$ cat src/rtl/uart_tx_arbiter.sv
// rtl/uart_tx_arbiter.sv - round-robin arbiter sharing one uart_tx between N_REQ byte producers
//
// Purpose:
//   Grants one requester at a time, forwards its byte to uart_tx as a single
//   Wishbone classic write, and pulses ack_o back to that requester when
//   uart_tx acknowledges. A requester holding lock_i when its byte completes
//   keeps the grant so that multi-byte messages are not interleaved.
//
// Ports:
//   clk_i     - clock
//   rst_i     - synchronous active-high reset
//   req_i     - per-requester send request, held with stable data until ack_o
//   lock_i    - per-requester lock, sampled when a byte completes
//   dat_i     - requester k data in bits [k*DAT_WIDTH +: DAT_WIDTH]
//   ack_o     - one-cycle pulse, byte from requester k accepted by uart_tx
//   grant_o   - one-hot current owner, zero when no owner
//   wb_cyc_o  - Wishbone cycle to uart_tx
//   wb_stb_o  - Wishbone strobe (same flop as wb_cyc_o)
//   wb_we_o   - Wishbone write enable (same flop as wb_cyc_o)
//   wb_dat_o  - byte to transmit
//   wb_ack_i  - ack from uart_tx

module uart_tx_arbiter #(
    parameter int N_REQ     = 4,
    parameter int DAT_WIDTH = 8
) (
    input  logic                       clk_i,
    input  logic                       rst_i,
    input  logic [N_REQ-1:0]           req_i,
    input  logic [N_REQ-1:0]           lock_i,
    input  logic [N_REQ*DAT_WIDTH-1:0] dat_i,
    output logic [N_REQ-1:0]           ack_o,
    output logic [N_REQ-1:0]           grant_o,
    output logic                       wb_cyc_o,
    output logic                       wb_stb_o,
    output logic                       wb_we_o,
    output logic [DAT_WIDTH-1:0]       wb_dat_o,
    input  logic                       wb_ack_i
);

    localparam int IW = (N_REQ > 1) ? $clog2(N_REQ) : 1;

    typedef enum logic [1:0] {
        S_IDLE,
        S_XFER,
        S_DONE,
        S_HOLD
    } state_t;

    state_t               state_q, state_d;
    logic [N_REQ-1:0]     grant_q, grant_d;
    logic [N_REQ-1:0]     ack_q, ack_d;
    logic                 cyc_q, cyc_d;
    logic [DAT_WIDTH-1:0] dat_q, dat_d;
    // Index of the most recent grant; doubles as the current owner index
    // while grant_q is non-zero.
    logic [IW-1:0]        last_q, last_d;

    logic [DAT_WIDTH-1:0] dat_arr [N_REQ];
    logic                 pick_vld;
    logic [IW-1:0]        pick_idx;

    for (genvar k = 0; k < N_REQ; k++) begin : g_unpack
        assign dat_arr[k] = dat_i[k*DAT_WIDTH +: DAT_WIDTH];
    end

    // Round-robin search: first set request starting just after last_q,
    // wrapping modulo N_REQ, so the last winner has lowest priority.
    always_comb begin
        int            idx;
        logic [IW-1:0] idx_w;
        pick_vld = 1'b0;
        pick_idx = '0;
        idx      = 0;
        idx_w    = '0;
        for (int i = 1; i <= N_REQ; i++) begin
            idx   = (int'(last_q) + i) % N_REQ;
            idx_w = IW'(idx);
            if (!pick_vld && req_i[idx_w]) begin
                pick_vld = 1'b1;
                pick_idx = idx_w;
            end
        end
    end

    always_comb begin
        state_d = state_q;
        grant_d = grant_q;
        ack_d   = '0;
        cyc_d   = cyc_q;
        dat_d   = dat_q;
        last_d  = last_q;
        case (state_q)
            S_IDLE: begin
                if (pick_vld) begin
                    grant_d = N_REQ'(1) << pick_idx;
                    dat_d   = dat_arr[pick_idx];
                    cyc_d   = 1'b1;
                    last_d  = pick_idx;
                    state_d = S_XFER;
                end
            end
            S_XFER: begin
                // Requests are not looked at here; the byte always runs to completion.
                if (wb_ack_i) begin
                    cyc_d   = 1'b0;
                    ack_d   = grant_q;
                    state_d = S_DONE;
                end
            end
            S_DONE: begin
                // One dead cycle lets the owner drop req_i in response to ack_o
                // without it being mistaken for a new request.
                if (lock_i[last_q]) begin
                    state_d = S_HOLD;
                end else begin
                    grant_d = '0;
                    state_d = S_IDLE;
                end
            end
            S_HOLD: begin
                if (req_i[last_q]) begin
                    dat_d   = dat_arr[last_q];
                    cyc_d   = 1'b1;
                    state_d = S_XFER;
                end else if (!lock_i[last_q]) begin
                    grant_d = '0;
                    state_d = S_IDLE;
                end
            end
            default: begin
                grant_d = '0;
                cyc_d   = 1'b0;
                state_d = S_IDLE;
            end
        endcase
    end

    always_ff @(posedge clk_i) begin
        if (rst_i) begin
            state_q <= S_IDLE;
            grant_q <= '0;
            ack_q   <= '0;
            cyc_q   <= 1'b0;
            dat_q   <= '0;
            last_q  <= IW'(N_REQ - 1);
        end else begin
            state_q <= state_d;
            grant_q <= grant_d;
            ack_q   <= ack_d;
            cyc_q   <= cyc_d;
            dat_q   <= dat_d;
            last_q  <= last_d;
        end
    end

    assign ack_o    = ack_q;
    assign grant_o  = grant_q;
    assign wb_cyc_o = cyc_q;
    assign wb_stb_o = cyc_q;
    assign wb_we_o  = cyc_q;
    assign wb_dat_o = dat_q;

endmodule

$ cat config.mk
export PLATFORM = asap7
export DESIGN_NAME = uart_tx_arbiter
export DESIGN_NICKNAME = d
export VERILOG_FILES = /design/src/rtl/uart_tx_arbiter.sv
export SDC_FILE = /design/constraint.sdc
export NUM_CORES = 1
export LEC_CHECK = 0
export BUFFER_PORTS_ARGS = -buffer_cell BUFx2_ASAP7_75t_R
export CORE_AREA = 1 1 11.3 11.5
export CORNER = TC
export CTS_CLUSTER_SIZE = 12
export DETAILED_ROUTE_END_ITERATION = 10
export DIE_AREA = 0 0 12.3 12.5
export MAX_ROUTING_LAYER = M5
export PLACE_DENSITY = 0.42
export SYNTH_ARGS = -nofsm -noshare
export SYNTH_HDL_FRONTEND = slang
export SYNTH_SLANG_ARGS = --single-unit
$ cat constraint.sdc
# times in ps, capacitances in fF
create_clock -name clk_i -period 510 [get_ports clk_i]
set_clock_uncertainty 10 [all_clocks]
set_input_delay 51 -clock clk_i [delete_from_list [all_inputs] [get_ports clk_i]]
set_output_delay 51 -clock clk_i [all_outputs]
set_load 1 [all_outputs]
# [Word-level counts from Yosys, hierarchy flattened]
# Cells that the tools add are included.
[word_totals] output_inout_bits=19 word_cells=89 register_bits=21 input_bits=43
[classes] n_addsub=4 n_mux=43 shift=1 bitwise=4 order_cmp=7 n_reduce_logical=16 n_eq_ne=8
[ops] op="$mux W8" n=6
[ops] op="$bmux W8 S2" n=2
[ops] op="$mux W2" n=9
[ops] op="$pmux W8 S2" n=1
[ops] op="$lt A2 B3 Y1 const B" n=5
[ops] op="$mux W1" n=13
[ops] op="$bmux W1 S2" n=6
[ops] op="$mux W4" n=3
[ops] op="$pmux W4 S3" n=1
[ops] op="$reduce_and A3 Y1" n=3
[ops] op="$ne A2 B2 Y1 const B" n=4
[ops] op="$pmux W2 S4" n=1
[ops] op="$ge A3 B3 Y1 const B" n=2
[ops] op="$not A2 Y3" n=2
[ops] op="$reduce_bool A3 Y1" n=2
[ops] op="$add A2 B1 Y2 const B" n=2
[ops] op="$add A2 B2 Y2 const B" n=2
[ops] op="$eq A2 B2 Y1 const B" n=2
[ops] op="$reduce_and A4 Y1" n=1
[ops] op="$shl A1 B2 Y4 const A" n=1
[ops] op="$logic_and A1 B1 Y1" n=3
[ops] op="$logic_not A1 Y1" n=3
[ops] op="$ne A3 B3 Y1 const B" n=1
[ops] op="$pmux W1 S3" n=1
[ops] op="other kinds (6)" n=7

# [Depth between registers and ports, before layout]
# Gate-level depths: netlist (run 1).
[logic_depth] ltp_word=19 ltp_mapped=8 depth_no_buf=6

# [Worst setup path before layout (run 1)]
# OpenSTA, ideal clock, no wires.
[synth_path] path_type="register to register" start="register last_q[0]" end="register grant_q[2] (netlist: grant_o[2])" setup_slack_ps=237.9 setup_time_ps=18.7 required_time_ps=481.3 path_buffers=2 t_arrival_ps=243.4 period_less_slack_ps=272.1 path_stages_with_launch=8 cell_sequence="DFFHQNx1 -> BUFx6f -> BUFx6f -> OA211x2 -> OR3x2 -> NAND3x1 -> AND3x1 -> OA21x2"
[synth_between] elab_chain_cells=16 word_cells_on_any_way=38 cone_classes="4 x add/sub; 2 x eq/ne; 1 x shift; 24 x mux; 7 x reduce/logical"
[synth_rtl] element="start, declared" line_no="57" rtl="logic [IW-1:0] last_q, last_d;"
[synth_rtl] element="start signal, assigned" line_no="146" rtl="last_q <= IW'(N_REQ - 1);"
[synth_rtl] element="start signal, assigned" line_no="153" rtl="last_q <= last_d;"
[synth_rtl] element="$add A2 B1 Y2" line_no="77" rtl="idx = (int'(last_q) + i) % N_REQ;"
[synth_rtl] element="$bmux W1 S2" line_no="79" rtl="if (!pick_vld && req_i[idx_w]) begin"
[synth_rtl] element="$mux W1 (implied by the code)" line_no="79"
[synth_rtl] element="$mux W1" line_no="79"
[synth_rtl] element="$logic_not A1 Y1" line_no="79"
[synth_rtl] element="$logic_and A1 B1 Y1" line_no="79"
[synth_rtl] element="$mux W1" line_no="79"
[synth_rtl] element="$logic_not A1 Y1" line_no="79"
[synth_rtl] element="$logic_and A1 B1 Y1" line_no="79"
[synth_rtl] element="$mux W1" line_no="79"
[synth_rtl] element="$logic_not A1 Y1" line_no="79"
[synth_rtl] element="$logic_and A1 B1 Y1" line_no="79"
[synth_rtl] element="$mux W2" line_no="79"
[synth_rtl] element="$shl A1 B2 Y4" line_no="96" rtl="grant_d = N_REQ'(1) << pick_idx;"
[synth_rtl] element="$mux W4" line_no="95" rtl="if (pick_vld) begin"
[synth_rtl] element="$pmux W4 S3" line_no="93" rtl="case (state_q)"
[synth_rtl] element="end signal, assigned" line_no="149" rtl="grant_q <= grant_d;"
[synth_rtl] element="end, declared" line_no="51" rtl="logic [N_REQ-1:0] grant_q, grant_d;"
# Parallel ways exist; a longest one is shown, timed or not. The select of a mux whose other input is x is not followed.
# A chain may end at the register's enable or synchronous reset.

# [Worst setup path after layout (run 1)]
[layout_path] start="register last_q[1]" end="register dat_q[5] (netlist: wb_dat_o[5])"
[layout_between] elab_chain_cells=19 word_cells_on_any_way=42 cone_classes="4 x add/sub; 2 x eq/ne; 27 x mux; 2 x bitwise; 7 x reduce/logical"
[layout_rtl] element="$add A2 B1 Y2" line_no="77"
[layout_rtl] element="$bmux W1 S2" line_no="79"
[layout_rtl] element="$mux W1 (implied by the code)" line_no="79"
[layout_rtl] element="$mux W1" line_no="79"
[layout_rtl] element="$logic_not A1 Y1" line_no="79"
[layout_rtl] element="$logic_and A1 B1 Y1" line_no="79"
[layout_rtl] element="$mux W1" line_no="79"
[layout_rtl] element="$logic_not A1 Y1" line_no="79"
[layout_rtl] element="(+2 left out)"
[layout_rtl] element="$logic_not A1 Y1" line_no="79"
[layout_rtl] element="$logic_and A1 B1 Y1" line_no="79"
[layout_rtl] element="$mux W2" line_no="79"
[layout_rtl] element="$not A2 Y3 (implied by the code)" line_no="97" rtl="dat_d = dat_arr[pick_idx];"
[layout_rtl] element="$bmux W8 S2" line_no="97"
[layout_rtl] element="$mux W8 (implied by the code) (2 in a row)" line_no="97"
[layout_rtl] element="$mux W8" line_no="95"
[layout_rtl] element="$pmux W8 S2" line_no="93"
[layout_rtl] element="end signal, assigned" line_no="152" rtl="dat_q <= dat_d;"
[layout_rtl] element="end, declared" line_no="54" rtl="logic [DAT_WIDTH-1:0] dat_q, dat_d;"
# Parallel ways exist; a longest one is shown, timed or not. The select of a mux whose other input is x is not followed.

==> results.cfg, run 1 <==
[clocking]
clkTransAtPathRegs_ps = 44
cts_setup_buffers = 0
cts_tree = built
hold_buffers = 0
cts_root_buf = BUFx2
clock_latency_ps = 50
clock_sink_count = 21
post_cts_resized = 0
clock_path_buffers = 2
cts_buffers = 3
cts.htree.levels = 1

[setup_path]
crit_arrival_ps = 404
cpMaxStageDelayCell = DFFHQNx1
criticalPathCategory = reg -> reg
cpPeakStageDelay_ps = 120
worst_setup_path_end_kind = register
worst_ep_required_time_ps = 540
worstPathCellList = INVx3, AO221x1, AO21x2, OA211x2, OAI21x1, AO32x1
critPathLaunchType = register
crit_fanout = 17

[final_layout]
nets = 324
mostFrequentLayoutCells = 64 x BUFx2, 36 x AO21x1, 30 x INVx1
n_antenna_cell = 0
regArea_um2 = 6.124
fill_cells = 554
areaGrowthSynthToFinish_pct = 23.08
multi_input_area_um2 = 16.52
drive_gt1_share_pct = 41.79
layout_commonest_cell = BUFx2
final_cells = 356

[routing]
drt-initial-drc-count = 50
vias = 2233
ant_nets = 0
via_per_inst = 6.272
drt-total-wl_um = 707
drc = 0
wire_per_inst_um = 1.986
drt_pre_antenna_iters = 4

[sta]
worst_pin_slew_ps = 150.7
setup_viol = 0
timing.fmax_mhz = 2673
post-route-period-util_pct = 73.37
period_minus_slack_ps = 374.2
grt_setup_unrepaired = false
hold_viol = 0
fin_hold_ws_ps = 18.63
drv_slew = 0
slew_headroom_pct = 52.91
final.setup.tns_ps = 0

[logic_synthesis]
async_reset_ff_share_pct = 0
avgSynthCellArea_um2 = 0.1113
ys_seq_area_share_pct = 23.93
synth_nets = 273
syn_inst = 230
synth_top_area_share_pct = 23.93
synth_area_leaders = DFFHQNx1 24%, AO21x1 12%, AND2x2 6.2%, AND3x1 5.5%, OA211x2 5.5%
yosys_warnings = 1
synth_seq_cells = 21
synth_ff_type = DFFHQNx1
ys_types = 30
netlist_area_um2 = 25.59
synth_top_area_cell = DFFHQNx1

[outcome]
status = complete, no violations

[placement]
place_inst = 352
port_buffers = 61
gp_congestion = 0.5525
dp_hpwl_um = 543.6

[grt]
grt_pass1_wl_mm = 1.083
grt_usage_pct = 7.400
grt_start_max_net_pins = 28
grt-ovfl-total = 0
grt_pass1_vias = 2239

[floorplanning]
core_um2 = 105.3
dieArea_um2 = 153.8
die_width_um = 12.30
num_rows = 38
initial_core_util_pct = 24.31
pin_count = 62
die_y_um = 12.50

[run]
drv_cap = 0

[pwr]
powerDensity_nw_per_um2 = 6399
power.leakage_nw = 25.14
vdd_ir_drop_max_uv = 1284

[min_path]
min_path_type = in -> reg
[worst max-delay path, delay by kind of cell, from the launching register on]
kind	cells	cell delay, ps
AO/OA/AOI/OAI	5	181
flip-flops	1	120
buffers and inverters	1	46
[routing by layer]
metal / vias up / wire [um] / GRT usage, %
M6: 0 / 0 / -
M1: 911 / - / -
M4: 39 / 34 / 1.047
M2: 1172 / 303 / 12.86
M5: 0 / 44 / 2.284
M7: - / 0 / -
M3: 111 / 325 / 11.40
[Yosys cell counts (2+ instances only)]
library cell / instances
AO21x1: 36
INVx1: 30
DFFHQNx1: 21
AND2x2: 18
AND3x1: 16
OA211x2: 12
NAND2x1: 11
AO32x1: 9
BUFx2: 9
AOI21x1: 8
AO221x1: 7
NOR2x1: 7
OR2x2: 7
OA21x2: 6
OAI21x1: 6
OR3x1: 5
BUFx6f: 4
BUFx3: 3
OR4x1: 3
AOI221x1: 2
[kinds of logic after synthesis]
family                 Yosys count  share of synthesized area (%)
AND/OR/NAND/NOR                 72                          26.38
buffers and inverters           48                          11.51
flip-flops                      21                          23.93
AO/OA/AOI/OAI                   89                          38.18
[report_power, final]
group | internal (mW) | switching [mW]
Clock | 0.0255 | 0.0181
Combinational | 0.0465 | 0.0459
Sequential | 0.0587 | 0.00674
[area by class of cell]
class                   count  share of cell area [%]
multi-input cells         161                   52.45
flip-flops and latches     21                   19.44
repair buffers             62                   14.40
well taps                  76                   7.037
inverters                  32                   4.583
clock buffers               4                   2.083
[flip-flops by register name, summed over array words and instances (netlist names)]
name	flops
ack_o	4
grant_o	4
last_q	2
state_q	2
wb_cyc_o	1
wb_dat_o	8
[final timing paths]
check,startpoint,endpoint,slack (ps),depth (start not counted)
worst max-delay path,last_q[1],wb_dat_o[5],136,6
worst min register to register,grant_o[0],ack_o[0],42,1
worst max register to register,last_q[1],wb_dat_o[5],136,6
worst min-delay path,wb_ack_i,state_q[1],19,3
[per-stage QoR]
step	setup WS [ps]	utilization [%]	power, mW	instance area, um^2
final	135.8	29.92	0.2015	31.49
after global routing	123.3	29.92	0.2097	31.49
after CTS	139.1	29.92	0.2033	31.49
after detailed placement	140.9	29.29	0.1610	30.84
after global placement	145.0	29.29	0.1614	30.84
after floorplan	237.9	-	0.1449	25.59
(Power assumes the default switching activity.)
==> inputs of run 2 (changes only) <==
==> config.mk (replaced) <==
export PLATFORM = asap7
export DESIGN_NAME = uart_tx_arbiter
export DESIGN_NICKNAME = d
export VERILOG_FILES = /design/src/rtl/uart_tx_arbiter.sv
export SDC_FILE = /design/constraint.sdc
export NUM_CORES = 1
export LEC_CHECK = 0
export ABC_AREA = 1
export BUFFER_PORTS_ARGS = -buffer_cell BUFx2_ASAP7_75t_R
export CORE_AREA = 1 1 12.6 12.8
export CORNER = TC
export CTS_CLUSTER_SIZE = 12
export DETAILED_ROUTE_END_ITERATION = 10
export DIE_AREA = 0 0 13.6 13.8
export MAX_ROUTING_LAYER = M5
export PLACE_DENSITY = 0.43
export SYNTH_ARGS = -nofsm -noshare
export SYNTH_HDL_FRONTEND = slang
export SYNTH_SLANG_ARGS = --single-unit
==> constraint.sdc (replaced) <==
# times in ps, capacitances in fF
create_clock -name clk_i -period 335 [get_ports clk_i]
set_clock_uncertainty 10 [all_clocks]
set_input_delay 33.5 -clock clk_i [delete_from_list [all_inputs] [get_ports clk_i]]
set_output_delay 33.5 -clock clk_i [all_outputs]
set_load 1 [all_outputs]
==> run 2 against run 1 <==
Effect of this change:
- the run now ends with negative setup slack unresolved
- final cell count is 39% higher
- area after synthesis is 29% higher
- worst setup slack worse by 160 ps
- clock-buffer cell count stayed put
- sequential share of layout area is 5.7 points lower
==> results.cfg, run 2 <==
[clocking]
cts_tree = built
cts_buffers = 3
clock_sink_count = 21
clkTransAtPathRegs_ps = 27
cts.htree.levels = 1
cts_root_buf = BUFx4
clock_path_buffers = 2
clock_latency_ps = 54

[logic_synthesis]
synth_compound_area_share_pct = 34.29
synth_area_leaders = DFFHQNx1 19%, NAND2x1 11%, OAI21x1 10%, AOI21x1 8.9%, AO21x1 8.5%
synth_comb_area_leader = compound AO/OA/AOI/OAI gates
ys_types = 26
synthAdderAreaFrac_pct = 0
avgSynthCellArea_um2 = 0.1079
syn_inst = 305
synth_top_area_share_pct = 18.61
yosysMostFrequentCell = INVx1
synth-simple-area-share_pct = 33.54
ys_seq_area_share_pct = 18.61
yosys_warnings = 1
ys_top_cells_by_count = 47 x INVx1, 40 x NAND2x1, 32 x AO21x1, 29 x OAI21x1
synth_seq_cells = 21
synth_top_area_cell = DFFHQNx1
synth_nets = 348
async_reset_ff_share_pct = 0
netlist_area_um2 = 32.91
synthXorXnorAreaFrac_pct = 1.019
synth_ff_type = DFFHQNx1

[floorplanning]
pin_count = 62
initial_core_util_pct = 24.53
dieArea_um2 = 187.7
num_rows = 43
die_y_um = 13.80
core_um2 = 134.2
die_width_um = 13.60

[sta]
fin_ws_ps = -26.62
setup_viol = 9
worst_pin_slew_ps = 106.4
period_minus_slack_ps = 361.6
post-route-period-util_pct = 107.9
slew_headroom_pct = 66.76
timing.fmax_mhz = 2765
grt_setup_unrepaired = true
drv_slew = 0
fin_hold_ws_ps = 7.358
final.setup.tns_ps = -187.0
hold_viol = 0

[final_layout]
areaGrowthSynthToFinish_pct = 36.11
mostFrequentLayoutCells = 62 x BUFx2, 45 x INVx1, 39 x NAND2x1, 39 x BUFx3, 30 x AO21x1
drive_gt1_share_pct = 42.68
largest_register_ffs = 8
layout_commonest_cell = BUFx2
final_cells = 496
finalCoreUtilization_pct = 33.38
n_antenna_cell = 0
nets = 454

[setup_path]
cpMaxStageDelayCell = DFFHQNx2
critPathLaunch = last_q[0]
cpMostUsedCell = OAI21x1
crit_arrival_ps = 392
crit_fanout = 7
rr_startpoint = last_q[0]
worst_setup_path_end_kind = register
cpPeakStageDelay_ps = 69
criticalPathCategory = reg -> reg
critPathLaunchType = register
worstPathCellList = BUFx3, BUFx6f, NOR2x2, NOR2x1, NAND2x2, BUFx3, AOI21x1, NAND2x2, OAI21x1, BUFx10, NOR2x1, OAI21x1, NAND2x1, OAI21x1, AOI21x1
worst_ep_required_time_ps = 365

[pwr]
internal_power_mw = 0.5718
power.leakage_nw = 38.55
total_power_mw = 1.086
vdd_ir_drop_max_uv = 4129
clockPowerShare_pct = 5.0
p_sw_mw = 0.5146
seqPwrFrac_pct = 11.9
swShare_pct = 47.37
pwr-share-comb_pct = 83.1
powerDensity_nw_per_um2 = 24260

[grt]
grt_util_m2_pct = 13.57
grt-ovfl-total = 0
grt_usage_pct = 7.498
grt_pass1_vias = 2796
grt_use_m3_pct = 11.30
grt-busiest-layer = M2
grt_start_max_net_pins = 20
grt_pass1_wl_mm = 1.377
gr-usage-m4_pct = 1.596

[placement]
port_buffers = 61
dp_hpwl_um = 682.8
place_inst = 477
gp_congestion = 0.5709

[min_path]
min_path_type = in -> reg
min_from = wb_ack_i

[routing]
vias = 2817
drt-total-wl_um = 859
ant_nets = 0
via_per_inst = 5.679
drt-initial-drc-count = 23
drc = 0
wire_per_inst_um = 1.732
drt_pre_antenna_iters = 4

[outcome]
violations = negative setup slack
status = finished, violations left

[run]
drv_cap = 0
[run 2: kinds of logic after synthesis]
| group | after synthesis |
|---|---|
| compound gates | 106 |
| xor+xnor | 2 |
| buf+inv | 66 |
| flops | 21 |
| simple gates | 110 |
[run 2: final timing paths]
path	endpoint	slack, ps	cells after the start
hold / removal	ack_o[3]	7	3
setup / recovery	wb_dat_o[3]	-27	15
hold reg to reg	ack_o[2]	54	2
setup reg to reg	wb_dat_o[3]	-27	15
[run 2: power by group through the flow]
stage | Sequential (mW) | Combinational, mW | Clock (mW)
final | 0.129 | 0.903 | 0.0542
after global routing | 0.131 | 0.953 | 0.0572
after CTS | 0.129 | 0.873 | 0.0554
after detailed placement | 0.136 | 0.829 | 0
after global placement | 0.136 | 0.827 | 0
after floorplan | 0.134 | 0.648 | 0
[run 2: layout make-up]
type | instances | area, um^2
fill | 726 | 89.38
tap | 86 | 2.508
clock buffer | 4 | 0.5103
timing repair buffer | 116 | 10.15
sequential | 21 | 6.138
multi-input combinational | 218 | 23.17
inverter | 51 | 2.318
[run 2: critical path: cells and delay by family, from the launching register on]
kind / cells / cell delay, ps
AND/OR/NAND/NOR: 6 / 90
buffers and inverters: 4 / 99
flip-flops: 1 / 69
AO/OA/AOI/OAI: 5 / 74
[run 2: layer usage]
layer,routed length (um),vias up
M3,405,112
M4,63,37
M1,-,1195
M7,0,-
M5,28,0
M2,362,1473
M6,0,0
[run 2: through the flow]
stage	worst slack (ps)	area, um^2
2_1_floorplan	-33.59	33.01
3_3_place_gp	-29.17	42.19
3_5_place_dp	-33.35	42.19
4_1_cts	-25.02	43.84
5_1_grt	-40.78	44.79
6_report	-26.62	44.79
[run 2: timing repair]
| action | CTS | global route |
|---|---|---|
| hold buffers | 1 | 0 |
| endpoints found under the setup margin | 16 | 15 |
| cloned | 1 | 1 |
| endpoints found under the hold margin | 4 | 0 |
| resized for setup | 5 | 13 |
| pin swaps | 4 | 10 |
| setup buffers | 10 | 3 |
==> inputs of run 3 (changes only) <==
--- a/config.mk
+++ b/config.mk
@@ -7,13 +7,13 @@
 export LEC_CHECK = 0
 export ABC_AREA = 1
 export BUFFER_PORTS_ARGS = -buffer_cell BUFx2_ASAP7_75t_R
-export CORE_AREA = 1 1 12.6 12.8
+export CORE_AREA = 1 1 9.3 9.5
 export CORNER = TC
 export CTS_CLUSTER_SIZE = 12
 export DETAILED_ROUTE_END_ITERATION = 10
-export DIE_AREA = 0 0 13.6 13.8
+export DIE_AREA = 0 0 10.3 10.5
 export MAX_ROUTING_LAYER = M5
-export PLACE_DENSITY = 0.43
+export PLACE_DENSITY = 0.74
 export SYNTH_ARGS = -nofsm -noshare
 export SYNTH_HDL_FRONTEND = slang
 export SYNTH_SLANG_ARGS = --single-unit
==> constraint.sdc (replaced) <==
# times in ps, capacitances in fF
create_clock -name clk_i -period 335 [get_ports clk_i]
set_clock_uncertainty 10 [all_clocks]
set_input_delay 67 -clock clk_i [delete_from_list [all_inputs] [get_ports clk_i]]
set_output_delay 67 -clock clk_i [all_outputs]
set_load 1 [all_outputs]
==> run 3 against run 2 <==
Effect of this change:
- the run still ends with negative setup slack unresolved
- first-iteration DRC count increased by 110%
- total power decreased by 7.8%
- sequential share of layout area increased by 0.79 points
- final cell count decreased by 7.1%
- combinational power decreased by 9.1%
- global-route usage increased by 3.4 points
==> results.cfg, run 3 (same netlist as run 2, synthesis figures left out) <==
[final_layout]
nets = 443
drive_gt1_share_pct = 39.85
finalCoreUtilization_pct = 61.25
largest_register_ffs = 8
mostFrequentLayoutCells = 64 x BUFx2, 46 x INVx1, 38 x NAND2x1
layout_commonest_cell = BUFx2
final_cells = 461
n_antenna_cell = 0
areaGrowthSynthToFinish_pct = 28.71

[routing]
wire_per_inst_um = 1.560
via_per_inst = 6.028
vias = 2779
wl_m3_um = 339
drt-initial-drc-count = 48
drt-total-wl_um = 719
drt-m2-wl_um = 298
dr_wl_m4_um = 50
drt_pre_antenna_iters = 3
ant_nets = 0
drc = 0

[grt]
grt_pass1_wl_mm = 1.208
grt_usage_pct = 10.89
grt_pass1_vias = 2773
grt-ovfl-total = 0
grt_start_max_net_pins = 19

[placement]
port_buffers = 61
place_inst = 452
dp_hpwl_um = 600.5
gp_congestion = 0.5810

[run]
drv_cap = 0

[setup_path]
critPathLaunch = last_q[0]
criticalPathCategory = reg -> reg
rr_startpoint = last_q[0]
worst_setup_path_end_kind = register
worstRegToRegCells = 13
r2r_end = wb_dat_o[2]
worst_ep_required_time_ps = 370
critPathLaunchType = register
crit_fanout = 10
crit_end = wb_dat_o[2]
crit_arrival_ps = 397
r2r_slack_ps = -28

[clocking]
cts_root_buf = BUFx2
cts_buffers = 3
clock_latency_ps = 50
hold_buffers = 0
clock_path_buffers = 2
clock_sink_count = 21
clkTransAtPathRegs_ps = 44
cts_tree = built
cts.htree.levels = 1

[floorplanning]
core_um2 = 69.15
dieArea_um2 = 108.2
initial_core_util_pct = 47.59
die_y_um = 10.50
pin_count = 62
die_width_um = 10.30
num_rows = 31

[sta]
setup_viol = 10
drv_slew = 0
worst_pin_slew_ps = 104.2
fin_ws_ps = -27.84
hold_viol = 0
final.setup.tns_ps = -212.1
timing.fmax_mhz = 2756
grt_setup_unrepaired = true
post-route-period-util_pct = 108.3
period_minus_slack_ps = 362.8
fin_hold_ws_ps = 22.41
slew_headroom_pct = 67.44

[pwr]
power.leakage_nw = 35.85
powerDensity_nw_per_um2 = 23660
vdd_ir_drop_max_uv = 8358

[outcome]
status = finished, violations left
violations = negative setup slack

[min_path]
min_path_type = in -> reg
min_delay_path_depth = 2
-- run 3: how the worst min path moves through the flow --
stage / start / to / slack (ps)
finish: wb_ack_i / ack_o[3] / 22
global route: wb_ack_i / ack_o[2] / 20
CTS: wb_ack_i / ack_o[3] / 21
detailed placement: grant_o[2] / ack_o[2] / 56
global placement: grant_o[2] / ack_o[2] / 55
floorplan: grant_o[0] / ack_o[0] / 57
-- run 3: per-layer routing --
metal	vias up	track usage (%)	part of all wire, %
M1	1173	-	-
M2	1423	19.66	41
M3	147	16.51	47
M4	36	1.543	7.0
M5	0	2.847	4.3
M6	0	-	0
M7	-	-	0
-- run 3: cell type report --
type                            count  area, um^2
Timing Repair Buffer              105       8.704
Tap cell                           62       1.808
Clock buffer                        4      0.4228
Multi-Input combinational cell    218       22.96
Sequential cell                    21       6.138
Inverter                           51       2.318
Fill cell                         415       26.80
-- run 3: critical path, cell delays in order, from the launching register on --
cell	delay (ps)
DFFHQNx2	86
BUFx6f	30
NOR2x2	12
NOR2x1	11
NAND2x1	24
INVx2	18
NAND2x1	18
NOR2x1	16
OAI21x1	22
BUFx6f	31
NOR2x1	21
AO21x1	28
OAI21x1	15
AOI21x1	10
-- run 3: power breakdown --
group	switching (mW)	leakage (nW)	total [mW]	internal, mW
Combinational	0.451	30.6	0.821	0.370
Clock	0.0253	0.512	0.0471	0.0218
Sequential	0.0161	4.75	0.134	0.118
Total	0.493	35.8	1.00	0.509
-- run 3: metrics by stage --
step / power, mW / instance area [um^2] / setup slack (ps)
after global routing: 1.041 / 42.35 / -42.54
after global placement: 0.9217 / 41.12 / -16.33
after detailed placement: 0.9298 / 41.12 / -20.85
after CTS: 0.9977 / 42.24 / -25.84
final: 1.002 / 42.35 / -27.84
after floorplan: 0.7816 / 33.01 / -33.59
-- run 3: repair_timing --
action                                  CTS  global route
endpoints found under the setup margin   16            17
setup buffers                             5             1
pin swaps                                 1             1
gates resized for setup                   7             1
